**src/rtl/des_pkg.sv**
```systemverilog
// des_pkg: shared definitions for the deserializer frame-alignment controller.
//   des_align_state_t : alignment FSM states
//   DES_NPHASE        : number of candidate phi_init phases
//   DES_W             : default sample width
package des_pkg;

  localparam int DES_NPHASE = 4;
  localparam int DES_W      = 9;

  typedef enum logic [2:0] {
    ST_IDLE   = 3'd0,
    ST_RST    = 3'd1,
    ST_SETTLE = 3'd2,
    ST_CHECK  = 3'd3,
    ST_LOCKED = 3'd4,
    ST_FAIL   = 3'd5
  } des_align_state_t;

endpackage

```
**src/rtl/des_align_ctrl.sv**
```systemverilog
// des_align_ctrl: frame-alignment controller for the 72:288 deserializer.
// Steps the deserializer through each phi_init phase, resetting it and
// comparing lane-0 frames against the training pattern, and locks on the
// first phase that yields CHECK_FRAMES consecutive matches.
//
// Ports:
//   clk        fast deserializer clock (only clock)
//   rst_n      asynchronous active-low reset
//   start      one-cycle pulse, begin/restart alignment
//   train_en   ADC is sending the training pattern
//   train_pat  expected frame {s3,s2,s1,s0}
//   frame      lane-0 deserializer frame {out_24,out_16,out_8,out_0}
//   frame_vld  one-cycle pulse, frame is new
//   des_rst    active-high reset to the deserializer
//   phi_init   phase preset to the deserializer (current candidate)
//   locked     alignment found
//   fail       all phases failed (sticky until next start)
//   busy       alignment in progress
//
// Build option: define DES_ALIGN_MONITOR_EN to keep watching frames while
// locked and realign after ERR_LIMIT consecutive mismatches.
//
// state  | meaning
// IDLE   | waiting for start, deserializer held in reset
// RST    | 2-cycle deserializer reset at the current candidate phase
// SETTLE | deserializer running, frames ignored for SETTLE_CYC cycles
// CHECK  | counting consecutive matching training frames
// LOCKED | alignment found, candidate phase held
// FAIL   | no phase matched, deserializer left running at phase 3
module des_align_ctrl
  import des_pkg::*;
#(
  parameter int W            = DES_W,
  parameter int SETTLE_CYC   = 16,
  parameter int CHECK_FRAMES = 8,
  parameter int ERR_LIMIT    = 4
) (
  input  logic           clk,
  input  logic           rst_n,
  input  logic           start,
  input  logic           train_en,
  input  logic [4*W-1:0] train_pat,
  input  logic [4*W-1:0] frame,
  input  logic           frame_vld,
  output logic           des_rst,
  output logic [1:0]     phi_init,
  output logic           locked,
  output logic           fail,
  output logic           busy
);

  localparam int TW = $clog2(SETTLE_CYC + 1);
  localparam int MW = $clog2(CHECK_FRAMES + 1);
  localparam logic [1:0] LAST_CAND = 2'(DES_NPHASE - 1);

  if (SETTLE_CYC < 1 || CHECK_FRAMES < 1 || ERR_LIMIT < 1) begin : g_param_chk
    $error("des_align_ctrl: SETTLE_CYC, CHECK_FRAMES and ERR_LIMIT must be >= 1");
  end

  des_align_state_t state, state_nx;
  logic [1:0]    cand, cand_nx;
  logic [TW-1:0] tmr, tmr_nx;
  logic [MW-1:0] mcnt, mcnt_nx;
`ifdef DES_ALIGN_MONITOR_EN
  localparam int EW = $clog2(ERR_LIMIT + 1);
  logic [EW-1:0] ecnt, ecnt_nx;
`endif

  logic frame_ok, frame_evt;

  assign frame_ok  = (frame == train_pat);
  assign frame_evt = frame_vld & train_en;
  assign phi_init  = cand;

  always_comb begin
    state_nx = state;
    cand_nx  = cand;
    tmr_nx   = tmr;
    mcnt_nx  = mcnt;
`ifdef DES_ALIGN_MONITOR_EN
    ecnt_nx  = ecnt;
`endif
    case (state)
      ST_IDLE: begin
        if (start) begin
          state_nx = ST_RST;
          cand_nx  = 2'd0;
          tmr_nx   = '0;
        end
      end
      // tmr doubles as the 2-cycle reset-pulse counter
      ST_RST: begin
        if (tmr == TW'(1)) begin
          state_nx = ST_SETTLE;
          tmr_nx   = '0;
        end else begin
          tmr_nx = tmr + TW'(1);
        end
      end
      ST_SETTLE: begin
        if (tmr == TW'(SETTLE_CYC - 1)) begin
          state_nx = ST_CHECK;
          mcnt_nx  = '0;
        end else begin
          tmr_nx = tmr + TW'(1);
        end
      end
      ST_CHECK: begin
        if (frame_evt) begin
          if (frame_ok) begin
            mcnt_nx = mcnt + MW'(1);
            if (mcnt == MW'(CHECK_FRAMES - 1)) begin
              state_nx = ST_LOCKED;
`ifdef DES_ALIGN_MONITOR_EN
              ecnt_nx  = '0;
`endif
            end
          end else if (cand == LAST_CAND) begin
            state_nx = ST_FAIL;
          end else begin
            state_nx = ST_RST;
            cand_nx  = cand + 2'd1;
            tmr_nx   = '0;
          end
        end
      end
      ST_LOCKED: begin
        if (start) begin
          state_nx = ST_RST;
          cand_nx  = 2'd0;
          tmr_nx   = '0;
        end
`ifdef DES_ALIGN_MONITOR_EN
        else if (frame_evt) begin
          if (frame_ok) begin
            ecnt_nx = '0;
          end else if (ecnt == EW'(ERR_LIMIT - 1)) begin
            state_nx = ST_RST;
            cand_nx  = 2'd0;
            tmr_nx   = '0;
            ecnt_nx  = '0;
          end else begin
            ecnt_nx = ecnt + EW'(1);
          end
        end
`endif
      end
      ST_FAIL: begin
        if (start) begin
          state_nx = ST_RST;
          cand_nx  = 2'd0;
          tmr_nx   = '0;
        end
      end
      default: state_nx = ST_IDLE;
    endcase
  end

  // Flags are registered from the next state so they line up with the
  // state register rather than lagging it by a cycle.
  always_ff @(posedge clk or negedge rst_n) begin
    if (!rst_n) begin
      state   <= ST_IDLE;
      cand    <= 2'd0;
      tmr     <= '0;
      mcnt    <= '0;
`ifdef DES_ALIGN_MONITOR_EN
      ecnt    <= '0;
`endif
      des_rst <= 1'b1;
      locked  <= 1'b0;
      fail    <= 1'b0;
      busy    <= 1'b0;
    end else begin
      state   <= state_nx;
      cand    <= cand_nx;
      tmr     <= tmr_nx;
      mcnt    <= mcnt_nx;
`ifdef DES_ALIGN_MONITOR_EN
      ecnt    <= ecnt_nx;
`endif
      des_rst <= (state_nx == ST_IDLE) || (state_nx == ST_RST);
      locked  <= (state_nx == ST_LOCKED);
      fail    <= (state_nx == ST_FAIL);
      busy    <= (state_nx == ST_RST) || (state_nx == ST_SETTLE) ||
                 (state_nx == ST_CHECK);
    end
  end

endmodule

```
**config.mk**
```make
export PLATFORM = ihp-sg13g2
export DESIGN_NAME = des_align_ctrl
export DESIGN_NICKNAME = d
export VERILOG_FILES = /design/src/rtl/des_pkg.sv /design/src/rtl/des_align_ctrl.sv
export SDC_FILE = /design/constraint.sdc
export NUM_CORES = 1
export LEC_CHECK = 0
export BUFFER_PORTS_ARGS = -buffer_cell sg13g2_buf_2
export CAP_MARGIN = 20
export CELL_PAD_IN_SITES_DETAIL_PLACEMENT = 0
export CELL_PAD_IN_SITES_GLOBAL_PLACEMENT = 1
export CORE_UTILIZATION = 34
export DETAILED_ROUTE_END_ITERATION = 7
export PLACE_DENSITY_LB_ADDON = 0.15
export SYNTH_ARGS = -nofsm -noshare
export SYNTH_HDL_FRONTEND = slang
export SYNTH_SLANG_ARGS = --single-unit
```
**constraint.sdc**
```tcl
create_clock -name clk -period 2 [get_ports clk]
set_clock_uncertainty 0.1 [all_clocks]
set_input_delay 0.5 -clock clk [delete_from_list [all_inputs] [get_ports clk]]
set_output_delay 0.5 -clock clk [all_outputs]
set_load 0.01 [all_outputs]
```
==> impl_metrics.csv, run 1 <==
group,metric,value,unit
run_status,outcome,"complete, no violations",
worst_setup_path,required,1950,ps
worst_setup_path,end_kind,"register",
grt,gr-total-overflow,0,
synthesis,syn-cell-area,2480,um2
power_and_ir_drop,ir_worst_vdd,2900,uV
power_and_ir_drop,power.internal,945,uW
sta,fin_crit_sh,87.1,%
worst_setup_path,crit_chain,"buf_2 -> xor2_1 -> nor4_1 -> nand4_1 -> buf_1 -> nor2_1 -> a22oi_1 -> xnor2_1 -> a22oi_1",
place,post-dp-hpwl,5240,um
worst_setup_path,r2r-start,"tmr[3]$_DFFE_PN0P_",
clock_network,cts_buffers,5,
place,gp_congestion,0.588,
synthesis,ys_ff_latch,18,
power_and_ir_drop,p_sw,423,uW
clock_network,ctsResizeCount,0,
grt,grt_pass1_vias,1576,
synthesis,syn-num-nets,245,
floorplan,io_pins,83,
hold_path,worst_hold_path.num_cells,2,
grt,grt_pass1_wl,9550,um
worst_setup_path,r2r_setup_slack,460,ps
clock_network,cts_buffer_depth,2,
sta,finalSetupTns,0,ps
route,first_pass_iters,4,
floorplan,core_region_area,7070,um2
sta,max_freq,574,MHz
floorplan,die_w,120,um
worst_setup_path,path_class,"in -> reg",
final_layout,areaGrowthSynthToFinish,34.8,%
route,route.metal3.wl,3340,um
clock_network,clock-root-buffer,"buf_4",
final_layout,fin_nets,339,
floorplan,start_util,35.1,%
power_and_ir_drop,switching_share,30.9,%
worst_setup_path,crit_top_cell,"a22oi_1",
final_layout,seqCellArea,882,um2
floorplan,die_h,120,um
synthesis,ys_types,30,
sta,rsz0062_at_grt,"false",
worst_setup_path,r2r-end,"tmr[0]$_DFFE_PN0P_",
worst_setup_path,max_stage_delay,200,ps
hold_path,min_path_type,"reg -> reg",
clock_network,cts.clk_slew.worst_paths,40,ps
route,routed_wl,6050,um
power_and_ir_drop,pwr-share-comb,37.9,%
final_layout,fill_cells,440,
grt,antenna_found_initial,0,
route,wl_metal2,2640,um
worst_setup_path,crit_path_start_kind,"input port",
sta,hold_viol,0,
synthesis,ys.flop_type,"dfrbpq_1",
final_layout,antenna_cells,0,
sta,setup_viol,0,
sta,hold_slack,216,ps
route,num_vias,1405,
final_layout,mostFrequentLayoutCell,"buf_2",
power_and_ir_drop,p_leak,249,nW
final_layout,final_cell_mix,"82 x buf_2, 36 x xor2_1, 18 x dfrbpq_1, 16 x nor2_1, 12 x o21ai_1",
grt,grt_usage,6.03,%
route,avgRoutedWirePerCell,23.1,um
route,ant_nets,0,
power_and_ir_drop,seqPwrFrac,48.9,%
place,io_buffers,82,
sta,worstMarginPinSlew,246,ps
synthesis,avgSynthCellArea,14.8,um2
clock_network,postCtsSetupBuffers,0,
power_and_ir_drop,power.density,409,nW/um2
power_and_ir_drop,p_clk_share,13.2,%
clock_network,cts_max_level,2,
hold_path,hold_path.startpoint,"mcnt[2]$_DFFE_PN0P_",
hold_path,hold-path-endpoint,"mcnt[2]$_DFFE_PN0P_",
clock_network,cts_tree,"built",
grt,grt_max_degree,9,
sta,drv_fanout,0,
final_layout,drive_above_1_share,35.9,%
route,via_per_inst,5.36,
sta,finalMaxSlewViolations,0,
final_layout,multi_input_area,1530,um2
synthesis,ys_seq_area_share,35.5,%
route,dr.first_iter.drc_count,30,
floorplan,rows,22,
route,drc,0,
synthesis,synthCells,168,
clock_network,clock_latency,190,ps
route,wl_metal4,74,um
clock_network,cts_hold_buf,0,
clock_network,cts_sinks,18,
job,max-cap-violations,0,
sta,post-route-min-period,1740,ps
floorplan,dieArea,14500,um2
worst_setup_path,r2r_cells,7,
worst_setup_path,cp_slowest_cell,"nor4_1",
synthesis,ys_warn_count,1,
worst_setup_path,cp.arrival,1690,ps
floorplan,well_tap_count,0,
worst_setup_path,path_max_fanout,5,
sta,slew_headroom,90.2,%
[sequential cells by signal, indices dropped and copies added (netlist names)]
| register | flops |
|---|---|
| tmr | 5 |
| mcnt | 4 |
| state | 3 |
| phi_init | 2 |
| busy | 1 |
| des_rst | 1 |
| fail | 1 |
| locked | 1 |
[worst max path at each step]
stage | startpoint | end | depth (start not counted) | slack [ps]
floorplan | frame[2] | tmr[0]$_DFFE_PN0P_ | 7 | 280
global placement | frame[32] | tmr[4]$_DFFE_PN0P_ | 10 | 80
detailed placement | frame[2] | tmr[0]$_DFFE_PN0P_ | 9 | 80
CTS | frame[2] | tmr[0]$_DFFE_PN0P_ | 9 | 270
global route | frame[3] | mcnt[3]$_DFFE_PN0P_ | 8 | 80
finish | frame[2] | tmr[0]$_DFFE_PN0P_ | 9 | 260
[power groups by stage]
stage | Sequential, mW | Combinational (mW) | Clock [mW]
after floorplan | 0.664 | 0.356 | 0
after global placement | 0.677 | 0.519 | 0
after detailed placement | 0.674 | 0.516 | 0
after CTS | 0.670 | 0.518 | 0.185
after global routing | 0.682 | 0.578 | 0.202
final | 0.669 | 0.519 | 0.180
[per-layer routing]
layer	vias to the layer above	track usage (%)	part of all wire [%]
Metal1	790	-	-
Metal2	603	12.0	44
Metal3	12	12.0	55
Metal4	0	0	1.2
Metal5	-	0	0
[kinds of logic (layout without fill, tap and decap cells)]
group,after synthesis,count (layout),synth area share (%)
simple gates,67,67,25.6
flops,18,18,35.5
compound gates,34,34,13.9
xor+xnor,37,37,21.6
buf+inv,11,105,2.63
mux,1,1,0.731
[worst max-delay path: cells and delay by family]
family	cells	cell delay [ps]
AOI/OAI and AO/OA	2	270
and+or+nand+nor	3	450
xor gates and xnor gates	2	290
buffers and inverters	2	180
[final cells by class]
cell class,count,area share [%]
Clock buffer,5,2.17
Timing Repair Buffer,88,23.5
Clock inverter,2,0.325
Sequential cell,18,26.4
Inverter,10,1.74
Multi-Input combinational cell,139,45.9
[cells in the mapped netlist (all sizes together), types with 2 or more instances]
cell type,count,area [um2]
a21o,2,25.4
a21oi,11,105
a221oi,2,29.0
a22oi,7,75.9
and2,3,27.2
and3,4,50.8
dfrbpq,18,882
inv,10,58.1
nand2,9,65.3
nand2b,4,36.3
nand3,4,36.3
nand3b,3,38.1
nand4,2,21.8
nor2,17,127
nor2b,5,45.4
nor3,4,50.8
nor4,9,98.0
o21ai,12,109
xor2,36,523
[per-stage QoR]
stage          cells  setup WS, ps  cell area [um2]  power [mW]  utilization [%]
2_1_floorplan    168           275             2480        1.02                -
3_3_place_gp     255          80.2             3260        1.20             46.2
3_5_place_dp     255          75.3             3260        1.19             46.2
4_1_cts          262           272             3350        1.37             47.4
5_1_grt          262          84.8             3350        1.46             47.4
6_report         262           258             3350        1.37             47.4
Power figures use the tool's default switching activity.
==> inputs of run 2 (changes only) <==
--- a/config.mk
+++ b/config.mk
@@ -11,6 +11,7 @@
 export CELL_PAD_IN_SITES_GLOBAL_PLACEMENT = 1
 export CORE_UTILIZATION = 34
 export DETAILED_ROUTE_END_ITERATION = 7
+export MAX_ROUTING_LAYER = Metal4
 export PLACE_DENSITY_LB_ADDON = 0.15
 export SYNTH_ARGS = -nofsm -noshare
 export SYNTH_HDL_FRONTEND = slang
==> run 2 against run 1 <==
Sequential power about the same. First-iteration DRC count up 17%. Power down 0.23%. Highest routed layer unchanged.
==> impl_metrics.csv, run 2 (same netlist as run 1, synthesis figures left out) <==
group,metric,value,unit
clock_network,cts_max_level,2,
worst_setup_path,cpLargestDelayFamily,"simple AND/OR/NAND/NOR gates",
sta,fin_ws,269,ps
power_and_ir_drop,p_sw,419,uW
floorplan,start_util,35.1,%
power_and_ir_drop,power.internal,945,uW
clock_network,clock_latency,190,ps
sta,slew_headroom,89.8,%
route,ant_nets,0,
worst_setup_path,cp.arrival,1680,ps
grt,grt_max_degree,9,
worst_setup_path,path_class,"in -> reg",
clock_network,cts.clk_slew.worst_paths,40,ps
floorplan,dieArea,14500,um2
grt,gr-total-overflow,0,
floorplan,core_region_area,7070,um2
sta,setup_viol,0,
clock_network,cts_sinks,18,
worst_setup_path,max_stage_delay,200,ps
route,first_pass_iters,4,
clock_network,cts_buffers,5,
route,highest_layer,"Metal4",
final_layout,antenna_cells,0,
worst_setup_path,required,1950,ps
place,post-dp-hpwl,5240,um
grt,grt_pass1_wl,9550,um
grt,grt_usage,8.39,%
final_layout,mostFrequentLayoutCell,"buf_2",
route,num_vias,1401,
worst_setup_path,crit_buf_inv,2,
power_and_ir_drop,power.density,408,nW/um2
final_layout,fin_nets,339,
final_layout,drive_above_1_share,35.9,%
route,via_per_inst,5.35,
sta,post-route-min-period,1730,ps
power_and_ir_drop,ir_worst_vdd,2900,uV
final_layout,top_regs,"tmr x5, mcnt x4, state x3",
power_and_ir_drop,pwr-share-comb,37.8,%
clock_network,clock-root-buffer,"buf_4",
final_layout,top_register,"tmr",
final_layout,areaGrowthSynthToFinish,34.8,%
worst_setup_path,crit_path_start_kind,"input port",
job,max-cap-violations,0,
sta,fin_crit_sh,86.6,%
grt,antenna_found_initial,0,
route,dr.first_iter.drc_count,35,
sta,finalSetupTns,0,ps
sta,finalMaxSlewViolations,0,
floorplan,die_h,120,um
sta,max_freq,578,MHz
clock_network,postCtsSetupBuffers,0,
route,avgRoutedWirePerCell,23.1,um
clock_network,cts_hold_buf,0,
clock_network,cts_tree,"built",
worst_setup_path,end_kind,"register",
floorplan,io_pins,83,
power_and_ir_drop,seqPwrFrac,49.0,%
route,wl_metal4,63,um
place,gp_congestion,0.741,
power_and_ir_drop,total_power,1.36,mW
hold_path,min_path_type,"reg -> reg",
worst_setup_path,cp_slowest_cell,"nor4_1",
route,route.metal3.wl,3340,um
place,place_ws,75.3,ps
sta,worstMarginPinSlew,256,ps
clock_network,ctsResizeCount,0,
worst_setup_path,path_max_fanout,4,
final_layout,final_cell_mix,"82 x buf_2, 36 x xor2_1, 18 x dfrbpq_1, 16 x nor2_1, 12 x o21ai_1",
worst_setup_path,crit_chain,"buf_2 -> xor2_1 -> nor4_1 -> nand4_1 -> buf_1 -> nor3_2 -> a21oi_2 -> xnor2_1 -> a22oi_1",
floorplan,rows,22,
clock_network,cts_buffer_depth,2,
final_layout,largest_reg_flops,5,
floorplan,well_tap_count,0,
power_and_ir_drop,p_leak,249,nW
route,drc,0,
sta,hold_viol,0,
route,wl_metal2,2640,um
place,io_buffers,82,
grt,grt_pass1_vias,1589,
floorplan,die_w,120,um
power_and_ir_drop,switching_share,30.7,%
sta,drv_fanout,0,
run_status,outcome,"complete, no violations",
route,routed_wl,6050,um
final_layout,fill_cells,440,
sta,rsz0062_at_grt,"false",
power_and_ir_drop,p_clk_share,13.2,%
run 2: cell counts in the layout (fill, tap and decap cells not counted):
Identical to the previous run, type by type.
run 2: routing by layer:
metal	vias up	global-route usage (%)
Metal5	-	-
Metal4	0	0
Metal1	790	-
Metal2	601	12.0
Metal3	10	12.0
run 2: final cells by class:
class                           count  area [um2]  share of cell area [%]
Clock buffer                        5        72.6                    2.17
Clock inverter                      2        10.9                   0.325
Inverter                           10        58.1                    1.74
Multi-Input combinational cell    139        1530                    45.9
Sequential cell                    18         882                    26.4
Timing Repair Buffer               88         787                    23.5
run 2: worst register-to-register path, stage delays in order, from the launching register on:
cell and delay [ps]:
dfrbpq_1 230, nand4_1 210, nor2_2 120, a221oi_1 100
buf_1 120, a22oi_1 190, xnor2_1 220, a22oi_1 90
run 2: per-stage QoR:
stage,instance area (um2),util (%),std cells,hold slack (ps)
floorplan,2480,-,168,178
global placement,3260,46.2,255,194
detailed placement,3260,46.2,255,198
CTS,3350,47.4,262,209
global route,3350,47.4,262,236
finish,3350,47.4,262,216
run 2: power by group through the flow:
stage / clock network [mW] / registers, mW / logic (mW)
after detailed placement: 0 / 0.674 / 0.516
after CTS: 0.185 / 0.670 / 0.518
after global placement: 0 / 0.677 / 0.519
final: 0.180 / 0.669 / 0.515
after floorplan: 0 / 0.664 / 0.356
after global routing: 0.202 / 0.682 / 0.578
run 2: final timing paths:
kind	from	to	slack [ps]	cells past startpoint
min in group asynchronous	rst_n	tmr[1]$_DFFE_PN0P_	450	1
worst max-delay path	frame[2]	tmr[0]$_DFFE_PN0P_	270	9
worst max register to register	tmr[3]$_DFFE_PN0P_	tmr[0]$_DFFE_PN0P_	490	7
worst min-delay path	mcnt[2]$_DFFE_PN0P_	mcnt[2]$_DFFE_PN0P_	220	2
max in group asynchronous	rst_n	mcnt[2]$_DFFE_PN0P_	1080	2
worst min register to register	mcnt[2]$_DFFE_PN0P_	mcnt[2]$_DFFE_PN0P_	220	2
